File: config.mk
export PLATFORM = ihp-sg13g2
export DESIGN_NAME = wb_rr_arbiter
export DESIGN_NICKNAME = d
export VERILOG_FILES = /design/src/rtl/wb_rr_arbiter.sv
export SDC_FILE = /design/constraint.sdc
export NUM_CORES = 1
export LEC_CHECK = 0
export BUFFER_PORTS_ARGS = -buffer_cell sg13g2_buf_2
export CORE_MARGIN = 20
export CORE_UTILIZATION = 41
export CTS_CLUSTER_SIZE = 7
export DETAILED_ROUTE_END_ITERATION = 8
export PLACE_DENSITY = 0.86
export SYNTH_ARGS = -nofsm -noshare
export SYNTH_HDL_FRONTEND = slang
export SYNTH_SLANG_ARGS = --single-unit
File: constraint.sdc
create_clock -name clk -period 1.44 [get_ports clk]
set_clock_uncertainty 0.1 [all_clocks]
set_input_delay 0.216 -clock clk [delete_from_list [all_inputs] [get_ports clk]]
set_output_delay 0.216 -clock clk [all_outputs]
set_load 0.02 [all_outputs]
File: src/rtl/wb_rr_arbiter.sv
// Two-master round-robin arbiter in front of a single Wishbone slave port.
// Registered grant, combinational request/response muxing, and a stall watchdog.
module wb_rr_arbiter #(
  parameter int          DATA_WIDTH     = 16,
  parameter int          ADDR_WIDTH     = 16,
  parameter int unsigned TIMEOUT_CYCLES = 255
) (
  input  logic                  clk,
  input  logic                  rst,
  // master 0 (host-bus bridge)
  input  logic                  m0_cyc_i,
  input  logic                  m0_stb_i,
  input  logic                  m0_we_i,
  input  logic [ADDR_WIDTH-1:0] m0_addr_i,
  input  logic [DATA_WIDTH-1:0] m0_wr_data_i,
  output logic                  m0_ack_o,
  output logic                  m0_err_o,
  output logic [DATA_WIDTH-1:0] m0_rd_data_o,
  // master 1 (on-chip master)
  input  logic                  m1_cyc_i,
  input  logic                  m1_stb_i,
  input  logic                  m1_we_i,
  input  logic [ADDR_WIDTH-1:0] m1_addr_i,
  input  logic [DATA_WIDTH-1:0] m1_wr_data_i,
  output logic                  m1_ack_o,
  output logic                  m1_err_o,
  output logic [DATA_WIDTH-1:0] m1_rd_data_o,
  // shared slave port
  output logic                  s_cyc_o,
  output logic                  s_stb_o,
  output logic                  s_we_o,
  output logic [ADDR_WIDTH-1:0] s_addr_o,
  output logic [DATA_WIDTH-1:0] s_wr_data_o,
  input  logic [DATA_WIDTH-1:0] s_rd_data_i,
  input  logic                  s_ack_i,
  // status / debug
  output logic [1:0]            grant_o,
  output logic                  busy_o,
  output logic [1:0]            state_o
);

  // Handshake: a beat is offered while cyc&stb are high and completes on the
  // cycle ack is high (ack is the ready); cyc held high locks the bus for the owner.

  typedef enum logic [1:0] {
    ST_IDLE   = 2'd0,
    ST_GRANT0 = 2'd1,
    ST_GRANT1 = 2'd2,
    ST_ABORT  = 2'd3
  } state_t;

  localparam int          TW       = 16;
  localparam bit          WD_EN    = (TIMEOUT_CYCLES != 0);
  localparam logic [TW-1:0] TMO_LAST = WD_EN ? TW'(TIMEOUT_CYCLES - 1) : '0;

  state_t        state_q, state_d;
  logic          last_owner_q, last_owner_d;
  logic [TW-1:0] timer_q, timer_d;

  logic own_cyc;
  logic own_stb;

  assign own_cyc = (state_q == ST_GRANT1) ? m1_cyc_i : m0_cyc_i;
  assign own_stb = (state_q == ST_GRANT1) ? m1_stb_i : m0_stb_i;

  // State register
  always_ff @(posedge clk) begin
    if (rst) begin
      state_q      <= ST_IDLE;
      last_owner_q <= 1'b1;
      timer_q      <= '0;
    end else begin
      state_q      <= state_d;
      last_owner_q <= last_owner_d;
      timer_q      <= timer_d;
    end
  end

  // Next-state logic
  always_comb begin
    state_d      = state_q;
    last_owner_d = last_owner_q;
    timer_d      = timer_q;
    unique case (state_q)
      ST_IDLE: begin
        timer_d = '0;
        if (m0_cyc_i && m1_cyc_i) begin
          // tie goes to whoever did not own the bus last
          if (last_owner_q) begin
            state_d      = ST_GRANT0;
            last_owner_d = 1'b0;
          end else begin
            state_d      = ST_GRANT1;
            last_owner_d = 1'b1;
          end
        end else if (m0_cyc_i) begin
          state_d      = ST_GRANT0;
          last_owner_d = 1'b0;
        end else if (m1_cyc_i) begin
          state_d      = ST_GRANT1;
          last_owner_d = 1'b1;
        end
      end
      ST_GRANT0, ST_GRANT1: begin
        if (!own_cyc) begin
          state_d = ST_IDLE;
          timer_d = '0;
        end else if (!own_stb || s_ack_i) begin
          timer_d = '0;
        end else if (WD_EN && (timer_q == TMO_LAST)) begin
          state_d = ST_ABORT;
          timer_d = '0;
        end else if (WD_EN) begin
          timer_d = timer_q + TW'(1);
        end
      end
      ST_ABORT: begin
        state_d = ST_IDLE;
        timer_d = '0;
      end
      default: begin
        state_d = ST_IDLE;
        timer_d = '0;
      end
    endcase
  end

  // Output logic; everything held low while reset is asserted
  always_comb begin
    s_cyc_o      = 1'b0;
    s_stb_o      = 1'b0;
    s_we_o       = 1'b0;
    s_addr_o     = '0;
    s_wr_data_o  = '0;
    m0_ack_o     = 1'b0;
    m0_err_o     = 1'b0;
    m0_rd_data_o = '0;
    m1_ack_o     = 1'b0;
    m1_err_o     = 1'b0;
    m1_rd_data_o = '0;
    grant_o      = 2'b00;
    busy_o       = 1'b0;
    state_o      = 2'b00;
    if (!rst) begin
      state_o = state_q;
      unique case (state_q)
        ST_GRANT0: begin
          grant_o      = 2'b01;
          busy_o       = 1'b1;
          s_cyc_o      = m0_cyc_i;
          s_stb_o      = m0_stb_i;
          s_we_o       = m0_we_i & m0_stb_i;
          s_addr_o     = m0_addr_i;
          s_wr_data_o  = m0_wr_data_i;
          m0_ack_o     = s_ack_i & m0_stb_i;
          m0_rd_data_o = s_rd_data_i;
        end
        ST_GRANT1: begin
          grant_o      = 2'b10;
          busy_o       = 1'b1;
          s_cyc_o      = m1_cyc_i;
          s_stb_o      = m1_stb_i;
          s_we_o       = m1_we_i & m1_stb_i;
          s_addr_o     = m1_addr_i;
          s_wr_data_o  = m1_wr_data_i;
          m1_ack_o     = s_ack_i & m1_stb_i;
          m1_rd_data_o = s_rd_data_i;
        end
        ST_ABORT: begin
          // last_owner_q still names the master whose access was aborted
          busy_o   = 1'b1;
          m0_err_o = ~last_owner_q;
          m1_err_o = last_owner_q;
        end
        default: begin
          busy_o = 1'b0;
        end
      endcase
    end
  end

endmodule

# Word-level counts from Yosys, hierarchy flattened
# Index checks and enable logic that the tools add are counted.
word_totals:
  register_bits: 19
  wordCells: 71
op_classes:
  addsub: 1
  eq_ne: 7
  mux: 45
  n_bitwise: 5
  n_reduce_logical: 10
op_table:
  columns: ["cell", "count"]
  rows:
  - ["$mux 16", 9]
  - ["$pmux 16 s2", 3]
  - ["$mux 1", 19]
  - ["$mux 2", 9]
  - ["$add 16x1->16 const B", 1]
  - ["$eq 16x8->1 const B", 1]
  - ["$ne 3x3->1 const B", 2]
  - ["$pmux 1 s2", 3]
  - ["$pmux 2 s3", 1]
  - ["$and 1x1->1", 4]
  - ["$eq 2x2->1 const B", 2]
  - ["$ne 4x4->1 const B", 1]
  - ["$pmux 2 s2", 1]
  - ["$reduce_or 2->1", 2]
  - ["$reduce_and 3->1", 1]
  - ["$reduce_bool 3->1", 1]
  - ["$reduce_or 3->1", 1]
  - ["$eq 2x1->1 const B", 1]
  - ["$logic_not 2->1", 1]
  - ["$reduce_and 2->1", 1]
  - ["$logic_and 1x1->1", 1]
  - ["$logic_not 1->1", 1]
  - ["$logic_or 1x1->1", 1]
  - ["$not 1->1", 1]

# Depth between registers and ports, before layout
# Gate-level depths: netlist of run 1.
depth:
  word_depth: 7
  depth_mapped: 7
  depth_no_buf: 5

# Least setup slack after synthesis of run 1
# Ideal clock, no wire load.
synth_path:
  path_kind: "in2out"
  from: "input rst"
  to: "output m0_rd_data_o[10]"
  t_arrival_ns: 1.019
  setup_slack_ns: 0.105
  path_stages: 6
  path_buffers: 3
  cell_sequence: "buf_2 -> nor2b_1 -> and2_1 -> buf_2 -> buf_2 -> and2_1"
synth_between:
  elab_chain_cells: 1
synth_lines:
  columns: ["item", "line_no", "source"]
  rows:
  - ["start: declaration", "9", "input logic rst,"]
  - ["$mux 16", "144", "if (!rst) begin"]
  - ["end: declaration", "18", "output logic [DATA_WIDTH-1:0] m0_rd_data_o,"]
# Every way passes these cells.

# Final worst setup path of run 1
layout_path:
  from: "register state_q[0]"
  to: "output s_wr_data_o[14]"
layout_between:
  elab_chain_cells: 3
  elab_cells_between_ends: 4
  cone_classes: "eq/ne: 2; mux: 2"
layout_lines:
  columns: ["item", "line_no", "source"]
  rows:
  - ["start: declaration", "56", "state_t state_q, state_d;"]
  - ["start signal: assignment", "73", "state_q <= state_d;"]
  - ["$eq 2x2->1 / $eq 2x1->1 (equally long branches)", "146", "unique case (state_q)"]
  - ["$pmux 16 s2 *", "146", null]
  - ["$mux 16 *", "144", null]
  - ["end: declaration", "33", "output logic [DATA_WIDTH-1:0] s_wr_data_o,"]
# Every way passes the cells marked *; elsewhere a longest branch is shown, timed or not.

==> flow_summary.yaml, run 1 <==
yosys:
  syn_area_per_cell_um2: 12.9
  yosysMostFrequentCell: "and2_1"
  yosys_warnings: 1
  syn-cell-area_mm2: 0.00293
  synthTopCellsByArea: "dfrbpq_1 32%, a22oi_1 13%, and2_1 11%"
  synthCells: 227
  seq_area_frac_synth: 0.318
  synthFlopType: "dfrbpq_1"
  synth_common_cells: "35 x and2_1, 34 x a22oi_1, 33 x inv_1"
  netlist.top_cell.by_area: "dfrbpq_1"
  synth-seq-cells: 19
  yosys.area.top_type_share: 0.318
  synth_cell_types: 28
die:
  std_cell_rows: 21
  initial_core_util: 0.439
  tap_cells: 0
  core_area_mm2: 0.00667
  die_w_um: 125
  dieArea_mm2: 0.0155
  ios: 165
  die-height_um: 125
route:
  metal3_length_um: 4320
  vias: 2314
  highest_layer: "Metal4"
  via_per_inst: 5.33
  firstDrtPassIters: 4
  drt_wl_total_um: 11500
  wl_per_cell_um: 26.6
  metal2_length_um: 6790
  wl_metal4_um: 420
  drc: 0
  ant_nets: 0
  drt-initial-drc-count: 170
clocking:
  cts_root_buf: "buf_4"
  numCtsBuffers: 5
  clock_path_buffers: 2
  insertion_delay_ps: 190
  cts_max_level: 2
  clk_pin_slew_worst_paths_ps: 40
  tritoncts: "done"
  cts_sinks: 19
placement:
  numPortBuffers: 164
  place_congestion: 0.663
  dpl_worst_slack_ps: 89.9
  place_area_mm2: 0.00461
  dpl.hpwl_um: 10200
critical_path:
  worstPathRequired_ps: 1120
  crit_start: "state_q[0]$_SDFFE_PP0P_"
  reg2regPathDepth: 8
  critPathMaxFanout: 7
  regToRegEndpoint: "timer_q[2]$_SDFF_PP0_"
  end_kind: "output port"
  cp.arrival_ps: 1070
  r2r-start: "state_q[0]$_SDFFE_PP0P_"
  start_kind: "flop"
  path_class: "flop to output port"
  reg2reg_slack_ps: 130
timing:
  timing.final.crit_share: 0.964
  relSlewSlack: 0.901
  setup_viol: 0
  min_period_ps: 1390
  drv_fanout: 0
  fmax_mhz: 720
  tightestPinTransition_ps: 248
  maxSlewViolCount: 0
  whs_ps: 178
  layout_setup_ws_ps: 51.6
  hold_violations: 0
layout:
  fillers: 333
  fin_nets: 524
  syn_to_final_growth_pct: 64.4
  num_antenna_cells: 0
  final_area_mm2: 0.00482
  drive_above_1_share: 0.468
grt:
  track_usage: 0.0997
  antenna_found_initial: 0
  grt_pass1_wl_um: 16500
  grt_pass1_vias: 2143
  grt_max_degree: 9
  grt.overflow.total: 0
pwr:
  combinationalPowerShare: 0.327
  seqPwrFrac: 0.505
  p_leak_nw: 150
  p_int_w: 0.00108
  swShare: 0.259
  power_density_mw_per_mm2: 302
  vdd_drop_max_mv: 3.85
  clock_power_share: 0.168
  switchingPower_w: 0.000376
run_status:
  status: "finished, final reports clean"
job:
  maxCapViolCount: 0
worst_hold_path:
  hold_depth: 3
  holdPathEnd: "last_owner_q$_SDFFE_PP1P_"
  min-delay-start: "m0_cyc_i"
  hold_path_class: "input pin to flop"
-- area by class of cell --
cell class / instances / area, µm² / area share
timing repair buffer: 198 / 1830 / 0.379
multi-input combinational: 159 / 1660 / 0.345
sequential: 19 / 933 / 0.194
inverter: 33 / 181 / 0.0377
tie: 19 / 138 / 0.0286
clock buffer: 5 / 72.6 / 0.0151
clock inverter: 1 / 5.44 / 0.00113
-- metrics by stage --
stage / cells / util / power (W) / setup TNS, ps
after floorplan: 245 / - / 0.000963 / 0
after global placement: 421 / 0.691 / 0.00117 / 0
after detailed placement: 421 / 0.691 / 0.00118 / 0
after CTS: 427 / 0.709 / 0.00144 / 0
after global routing: 434 / 0.722 / 0.00152 / -175
final: 434 / 0.722 / 0.00145 / 0
-- what timing repair did --
item	CTS	global route
gates resized for setup	11	11
hold buffers	0	0
pin swaps	0	2
setup buffers	0	7
endpoints found under the setup margin	46	52
cloned	0	0
-- how the worst max path moves through the flow --
stage,to,slack (ps)
after floorplan,m0_rd_data_o[10],110
after global placement,s_addr_o[7],130
after detailed placement,s_addr_o[7],90
after CTS,s_wr_data_o[12],0.01
after global routing,s_wr_data_o[14],-30
final,s_wr_data_o[14],50
-- worst max-delay path, stage by stage, from the launching register on --
cell      delay, ps
dfrbpq_2        200
buf_1            80
nor3_2          140
buf_2           130
buf_2           120
a22oi_1          80
inv_1            40
buf_2           100
-- placed cells by master (no fill, tap or decap), drive strengths merged --
master / synthesis / final
buf: 15 / 203
and2: 35 / 35
a22oi: 34 / 34
inv: 33 / 34
nor2: 25 / 25
tiehi: 1 / 19
dfrbpq: 19 / 19
xor2: 11 / 11
nand4: 8 / 8
nand3: 7 / 7
nand2: 7 / 7
and3: 6 / 6
a21oi: 5 / 5
nor2b: 5 / 5
xnor2: 4 / 4
nor3: 3 / 3
nand3b: 2 / 2
mux2: 2 / 2
a21o: 2 / 2
nor4: 1 / 1
o21ai: 1 / 1
nand2b: 1 / 1
-- state kept, by name, indices dropped and copies added, names as in the netlist --
name and flops:
state_q 2, timer_q 16, last_owner_q 1
-- cells by family (layout without fill, tap and decap cells) --
family / Yosys count / count (layout) / share of synthesized area
AO/OA/AOI/OAI: 42 / 42 / 0.153
XOR/XNOR: 15 / 15 / 0.0743
buffers and inverters: 48 / 237 / 0.116
flip-flops: 19 / 19 / 0.318
multiplexers: 2 / 2 / 0.0124
other: 1 / 19 / 0.00248
AND/OR/NAND/NOR: 100 / 100 / 0.324
-- layer usage --
layer	vias up	global-route usage
Metal1	1164	-
Metal2	1076	0.283
Metal3	74	0.135
Metal4	0	0
Metal5	-	0
-- power by group through the flow --
stage	Clock, W	Combinational, W	Sequential [W]
3_5_place_dp	0	0.000441	0.000741
6_report	0.000245	0.000475	0.000734
5_1_grt	0.000275	0.000509	0.000733
4_1_cts	0.000256	0.000452	0.000734
3_3_place_gp	0	0.000431	0.000741
2_1_floorplan	0	0.000222	0.000741
(Power assumes the default switching activity.)
==> run 2, diff against run 1 <==
CTS_CLUSTER_DIAMETER = 200   (was not set)
SETUP_SLACK_MARGIN = 0.15   (was not set)
==> run 2 against run 1 <==
Register-to-register slack worse by 50 ps. Power up 21%. Wire length up 51%. Clock-buffer cell count unchanged. Critical path depth unchanged. The flow now finishes with violations (negative setup slack). Highest routed layer is now Metal5. Non-clock buffer count up 10.
==> flow_summary.yaml, run 2 (synthesis results as in run 1) <==
route:
  drc: 0
  drt-initial-drc-count: 398
  drt_wl_total_um: 17400
  via_per_inst: 6.54
  wl_per_cell_um: 39.1
  firstDrtPassIters: 5
  vias: 2905
  ant_nets: 0
die:
  die-height_um: 125
  ios: 165
  std_cell_rows: 21
  core_area_mm2: 0.00667
  dieArea_mm2: 0.0155
  tap_cells: 0
  initial_core_util: 0.439
  die_w_um: 125
grt:
  track_usage: 0.124
  grt_max_degree: 9
  antenna_found_initial: 0
  grt_pass1_vias: 2477
  grt_pass1_wl_um: 20200
  grt.overflow.total: 0
timing:
  layout_setup_ws_ps: -63.8
  setup_viol: 15
  timing.final.crit_share: 1.04
  tightestPinTransition_ps: 268
  drv_fanout: 0
  rsz0062_at_grt: "true"
  relSlewSlack: 0.893
  whs_ps: 209
  hold_violations: 0
  maxSlewViolCount: 0
  min_period_ps: 1500
  fmax_mhz: 665
run_status:
  violations: "negative setup slack"
  status: "finished, violations left"
placement:
  dpl.hpwl_um: 10800
  place_congestion: 0.675
  numPortBuffers: 164
  dp_cells: 421
  dpl_worst_slack_ps: 78.1
pwr:
  p_leak_nw: 139
  vdd_drop_max_mv: 2.88
  power_density_mw_per_mm2: 285
  p_total_w: 0.00175
worst_hold_path:
  hold_depth: 3
  hold_path_class: "input pin to flop"
clocking:
  cts_root_buf: "buf_4"
  numCtsBuffers: 5
  tritoncts: "done"
  cts_max_level: 2
  cts_sinks: 19
  clk_pin_slew_worst_paths_ps: 50
  clock_path_buffers: 2
  insertion_delay_ps: 190
  ctsHoldBuffers: 0
layout:
  syn_to_final_growth_pct: 110
  layout_common_cells: "112 x buf_2, 78 x buf_8, 34 x a22oi_1, 28 x inv_1, 26 x and2_1"
  fillers: 124
  final_cells: 444
  regMostFlops: "timer_q"
  fin_nets: 534
  drive_above_1_share: 0.529
  largest_register_ffs: 16
  final_core_util: 0.923
  mostFrequentLayoutCell: "buf_2"
  top_regs: "timer_q (16), state_q (2), last_owner_q (1)"
  num_antenna_cells: 0
critical_path:
  cp-endpoint: "s_wr_data_o[7]"
  path_class: "flop to output port"
  crit_start: "state_q[0]$_SDFFE_PP0P_"
  end_kind: "output port"
  cp.arrival_ps: 1190
  start_kind: "flop"
  r2r-start: "timer_q[12]$_SDFF_PP0_"
  critPathMaxFanout: 8
  regToRegEndpoint: "state_q[0]$_SDFFE_PP0P_"
  worstPathRequired_ps: 1120
  reg2reg_slack_ps: 80
  reg2regPathDepth: 5
job:
  maxCapViolCount: 0
==> run 2: changes by cell type in the layout (fill, tap and decap cells not counted), moves of 4 or more <==
cell	delta
and2_1	-8
and2_2	+8
buf_2	-66
buf_8	+74
inv_1	-5
inv_2	+4
==> run 2: how the worst min path moves through the flow <==
stage                           from                        end  slack (ps)
2_1_floorplan  timer_q[7]$_SDFF_PP0_      timer_q[7]$_SDFF_PP0_         200
3_3_place_gp   timer_q[7]$_SDFF_PP0_      timer_q[7]$_SDFF_PP0_         210
4_1_cts                     m0_cyc_i  last_owner_q$_SDFFE_PP1P_         170
3_5_place_dp   timer_q[7]$_SDFF_PP0_      timer_q[7]$_SDFF_PP0_         220
6_report                    m0_cyc_i  last_owner_q$_SDFFE_PP1P_         210
5_1_grt                     m0_cyc_i  last_owner_q$_SDFFE_PP1P_         200
==> run 2: repair_timing <==
| action | in CTS | in global routing |
|---|---|---|
| setup buffers | 10 | 7 |
| hold endpoints to repair | 0 | 0 |
| cloned | 0 | 0 |
| pin swaps | 36 | 30 |
| gates resized for setup | 71 | 67 |
| setup endpoints to repair | 81 | 89 |
==> run 2: metal layers <==
layer   up-vias  share of wire  GRT usage  wire length [µm]
Metal1     1188              -          -                 -
Metal2     1432           0.49      0.339              8580
Metal3      279           0.34      0.150              5960
Metal4        6           0.16     0.0259              2780
Metal5        -         0.0025    0.00623                43
==> run 2: layout make-up <==
class                      instances  area [µm²]  share of cell area
clock buffer                       5        72.6              0.0118
clock inverter                     1        5.44            0.000884
inverter                          33         194              0.0315
multi-input combinational        159        1700               0.276
sequential                        19         934               0.152
tie                               19         138              0.0224
timing repair buffer             208        3120               0.506
==> run 2: metrics by stage <==
stage | TNS, ps | cell area, µm²
floorplan | 0 | 3060
global placement | 0 | 4630
detailed placement | 0 | 4630
CTS | 0 | 5510
global route | -1400 | 6160
finish | -313 | 6160
==> run 2: power by group <==
group	internal [W]	switching [W]
sequential	0.000726	0.00000945
combinational	0.000417	0.000345
clock	0.000130	0.000127
total	0.00127	0.000481
==> run 2: critical path: stages (launching register included) <==
cell and delay, ps:
dfrbpq_2 210, nor2b_2 140, and2_2 160, buf_8 110
buf_8 90, a22oi_1 90, inv_1 100, buf_8 100
==> run 3, diff against run 2 <==
ABC_AREA = 1   (was not set)
PLACE_DENSITY = 0.83   (was 0.86)
==> run 3 against run 2 <==
The run still ends with negative setup slack unresolved. First-iteration DRC count up 18%. Critical path type is now flop to flop. Critical path depth grew 2. Combinational power increased by 98%. Wire length increased by 19%. Sequential share of layout area down 0.85 points. Power rose by 45%. Hold slack improved by 36 ps. Die area is 2.0% higher. Cell area is 7.2% higher. Cell count increased by 21%. Sequential power increased by 4.6%. Register-to-register slack got worse by 220 ps.
==> flow_summary.yaml, run 3 <==
worst_hold_path:
  min-delay-start: "rst"
  hold_depth: 3
  hold_path_class: "input pin to flop"
  holdPathEnd: "last_owner_q$_SDFFE_PP1P_"
clocking:
  numCtsBuffers: 5
  tritoncts: "done"
  cts_root_buf: "buf_4"
  clk_pin_slew_worst_paths_ps: 50
  cts_max_level: 2
  clock_path_buffers: 2
  insertion_delay_ps: 200
  cts_sinks: 19
pwr:
  vdd_drop_max_mv: 4.10
  p_leak_nw: 121
  power_density_mw_per_mm2: 386
layout:
  mostFrequentLayoutCell: "buf_2"
  fin_nets: 629
  largest_register_ffs: 16
  final_area_mm2: 0.00660
  regMostFlops: "timer_q"
  layout_common_cells: "133 x buf_2, 65 x inv_1, 45 x nor2_2, 44 x buf_8, 44 x buf_1"
  top_regs: "timer_q (16), state_q (2), last_owner_q (1)"
  syn_to_final_growth_pct: 119
  num_antenna_cells: 0
  drive_above_1_share: 0.584
yosys:
  synthTopCellsByArea: "dfrbpq_1 31%, nor2_1 14%, inv_1 13%"
  yosys.area.top_type_share: 0.308
  synth-seq-cells: 19
  yosysMostFrequentCell: "inv_1"
  syn_area_per_cell_um2: 10.3
  synth_cell_types: 26
  netlist.top_cell.by_area: "dfrbpq_1"
  yosys_warnings: 1
  syn-cell-area_mm2: 0.00302
  synthFlopType: "dfrbpq_1"
  seq_area_frac_synth: 0.308
  synth_common_cells: "74 x inv_1, 58 x nor2_1, 44 x nand2_1"
  synthCells: 294
grt:
  track_usage: 0.126
  grt_pass1_vias: 2588
  grt_pass1_wl_um: 21200
  grt.overflow.total: 0
  antenna_found_initial: 0
  grt_max_degree: 9
critical_path:
  worstPathRequired_ps: 1370
  path_class: "flop to flop"
  start_kind: "flop"
  critPathMaxFanout: 2
  regToRegEndpoint: "timer_q[13]$_SDFF_PP0_"
  reg2regPathDepth: 9
  cp.arrival_ps: 1520
  cp_common_cell: "nor2_2"
  end_kind: "flop"
  reg2reg_slack_ps: -140
  r2r-start: "timer_q[0]$_SDFF_PP0_"
  cp_slowest_stage_delay_ps: 200
  crit_chain: "nand2_2 > nor2_2 > nand4_1 > nor3_2 > nand3_1 > buf_2 > nor2_2 > nor2_1 > nor3_1"
  worst_path_max_delay_cell: "dfrbpq_2"
route:
  firstDrtPassIters: 4
  drt_wl_total_um: 20700
  wl_per_cell_um: 38.3
  ant_nets: 0
  via_per_inst: 6.37
  metal3_length_um: 9220
  drt-initial-drc-count: 471
  highest_layer: "Metal5"
  metal2_length_um: 8140
  wl_metal4_um: 3200
  vias: 3435
  drc: 0
placement:
  place_area_mm2: 0.00482
  numPortBuffers: 164
  place_congestion: 0.701
  dpl.hpwl_um: 10800
timing:
  setup_viol: 16
  tightestPinTransition_ps: 243
  maxSlewViolCount: 0
  fmax_mhz: 632
  rsz0062_at_grt: "true"
  layout_setup_ws_ps: -141
  relSlewSlack: 0.903
  tns_ps: -523
  min_period_ps: 1580
  drv_fanout: 0
  timing.final.crit_share: 1.10
  hold_violations: 0
die:
  std_cell_rows: 21
  dieArea_mm2: 0.0158
  initial_core_util: 0.445
  core_area_mm2: 0.00678
  die_w_um: 126
  die-height_um: 126
  ios: 165
  tap_cells: 0
run_status:
  violations: "negative setup slack"
  status: "finished, violations left"
job:
  maxCapViolCount: 0
-- run 3: cell types whose count changed in the layout (fill, tap and decap cells not counted), sizes merged, moves of 10 or more --
cell and delta:
nand2 +40, xor2 -10, nor2 +34, inv +41
nor3 +15, buf +24, o21ai +34, and2 -35
a22oi -33
-- run 3: final cells by class --
class,count,area [µm²]
sequential,19,945
clock buffer,5,72.6
clock inverter,1,5.44
fill,74,183
timing repair buffer,232,3000
inverter,74,443
tie,19,138
multi-input combinational,189,1990
-- run 3: cells by family after synthesis --
| group | after synthesis | synth area share |
|---|---|---|
| AND/OR/NAND/NOR | 145 | 0.390 |
| buffers and inverters | 85 | 0.163 |
| AO/OA/AOI/OAI | 43 | 0.131 |
| flip-flops | 19 | 0.308 |
| XOR/XNOR | 1 | 0.00481 |
| other | 1 | 0.00241 |
-- run 3: how the worst max path moves through the flow --
| stage | startpoint | endpoint | slack, ps | cells past startpoint |
|---|---|---|---|---|
| 2_1_floorplan | rst | s_addr_o[11] | 120 | 8 |
| 3_5_place_dp | timer_q[0]$_SDFF_PP0_ | timer_q[15]$_SDFF_PP0_ | -2 | 9 |
| 3_3_place_gp | timer_q[0]$_SDFF_PP0_ | timer_q[15]$_SDFF_PP0_ | 70 | 9 |
| 6_report | timer_q[0]$_SDFF_PP0_ | timer_q[13]$_SDFF_PP0_ | -140 | 9 |
| 5_1_grt | state_q[1]$_SDFFE_PP0P_ | timer_q[13]$_SDFF_PP0_ | -190 | 12 |
| 4_1_cts | timer_q[0]$_SDFF_PP0_ | timer_q[15]$_SDFF_PP0_ | 70 | 9 |
-- run 3: layer usage --
| layer | vias to the layer above | GRT usage |
|---|---|---|
| Metal5 | - | 0 |
| Metal4 | 8 | 0.00866 |
| Metal3 | 431 | 0.210 |
| Metal2 | 1623 | 0.298 |
| Metal1 | 1373 | - |
-- run 3: per-stage QoR --
stage	std cells	total power, W	setup slack (ps)	hold WS, ps	utilization
floorplan	312	0.00125	118	166	-
global placement	487	0.00160	72.3	183	0.710
detailed placement	487	0.00161	-2.31	188	0.710
CTS	528	0.00213	74.7	214	0.839
global route	539	0.00261	-191	270	0.973
finish	539	0.00255	-141	245	0.973
-- run 3: timing repair --
| item | in CTS | in global routing |
|---|---|---|
| pin swaps | 14 | 23 |
| hold buffers | 0 | 0 |
| gates resized for setup | 81 | 108 |
| setup buffers | 35 | 11 |
| endpoints found under the setup margin | 81 | 92 |
-- run 3: critical path: cells and delay by family, from the launching register on --
family,cells,cell delay [ps]
AND/OR/NAND/NOR,8,980
flip-flops,1,200
buffers and inverters,1,140
-- run 3: power by group --
part | switching (W) | total (W) | internal (W)
Sequential | 0.0000188 | 0.000770 | 0.000751
Combinational | 0.000791 | 0.00151 | 0.000720
Clock | 0.000135 | 0.000265 | 0.000130
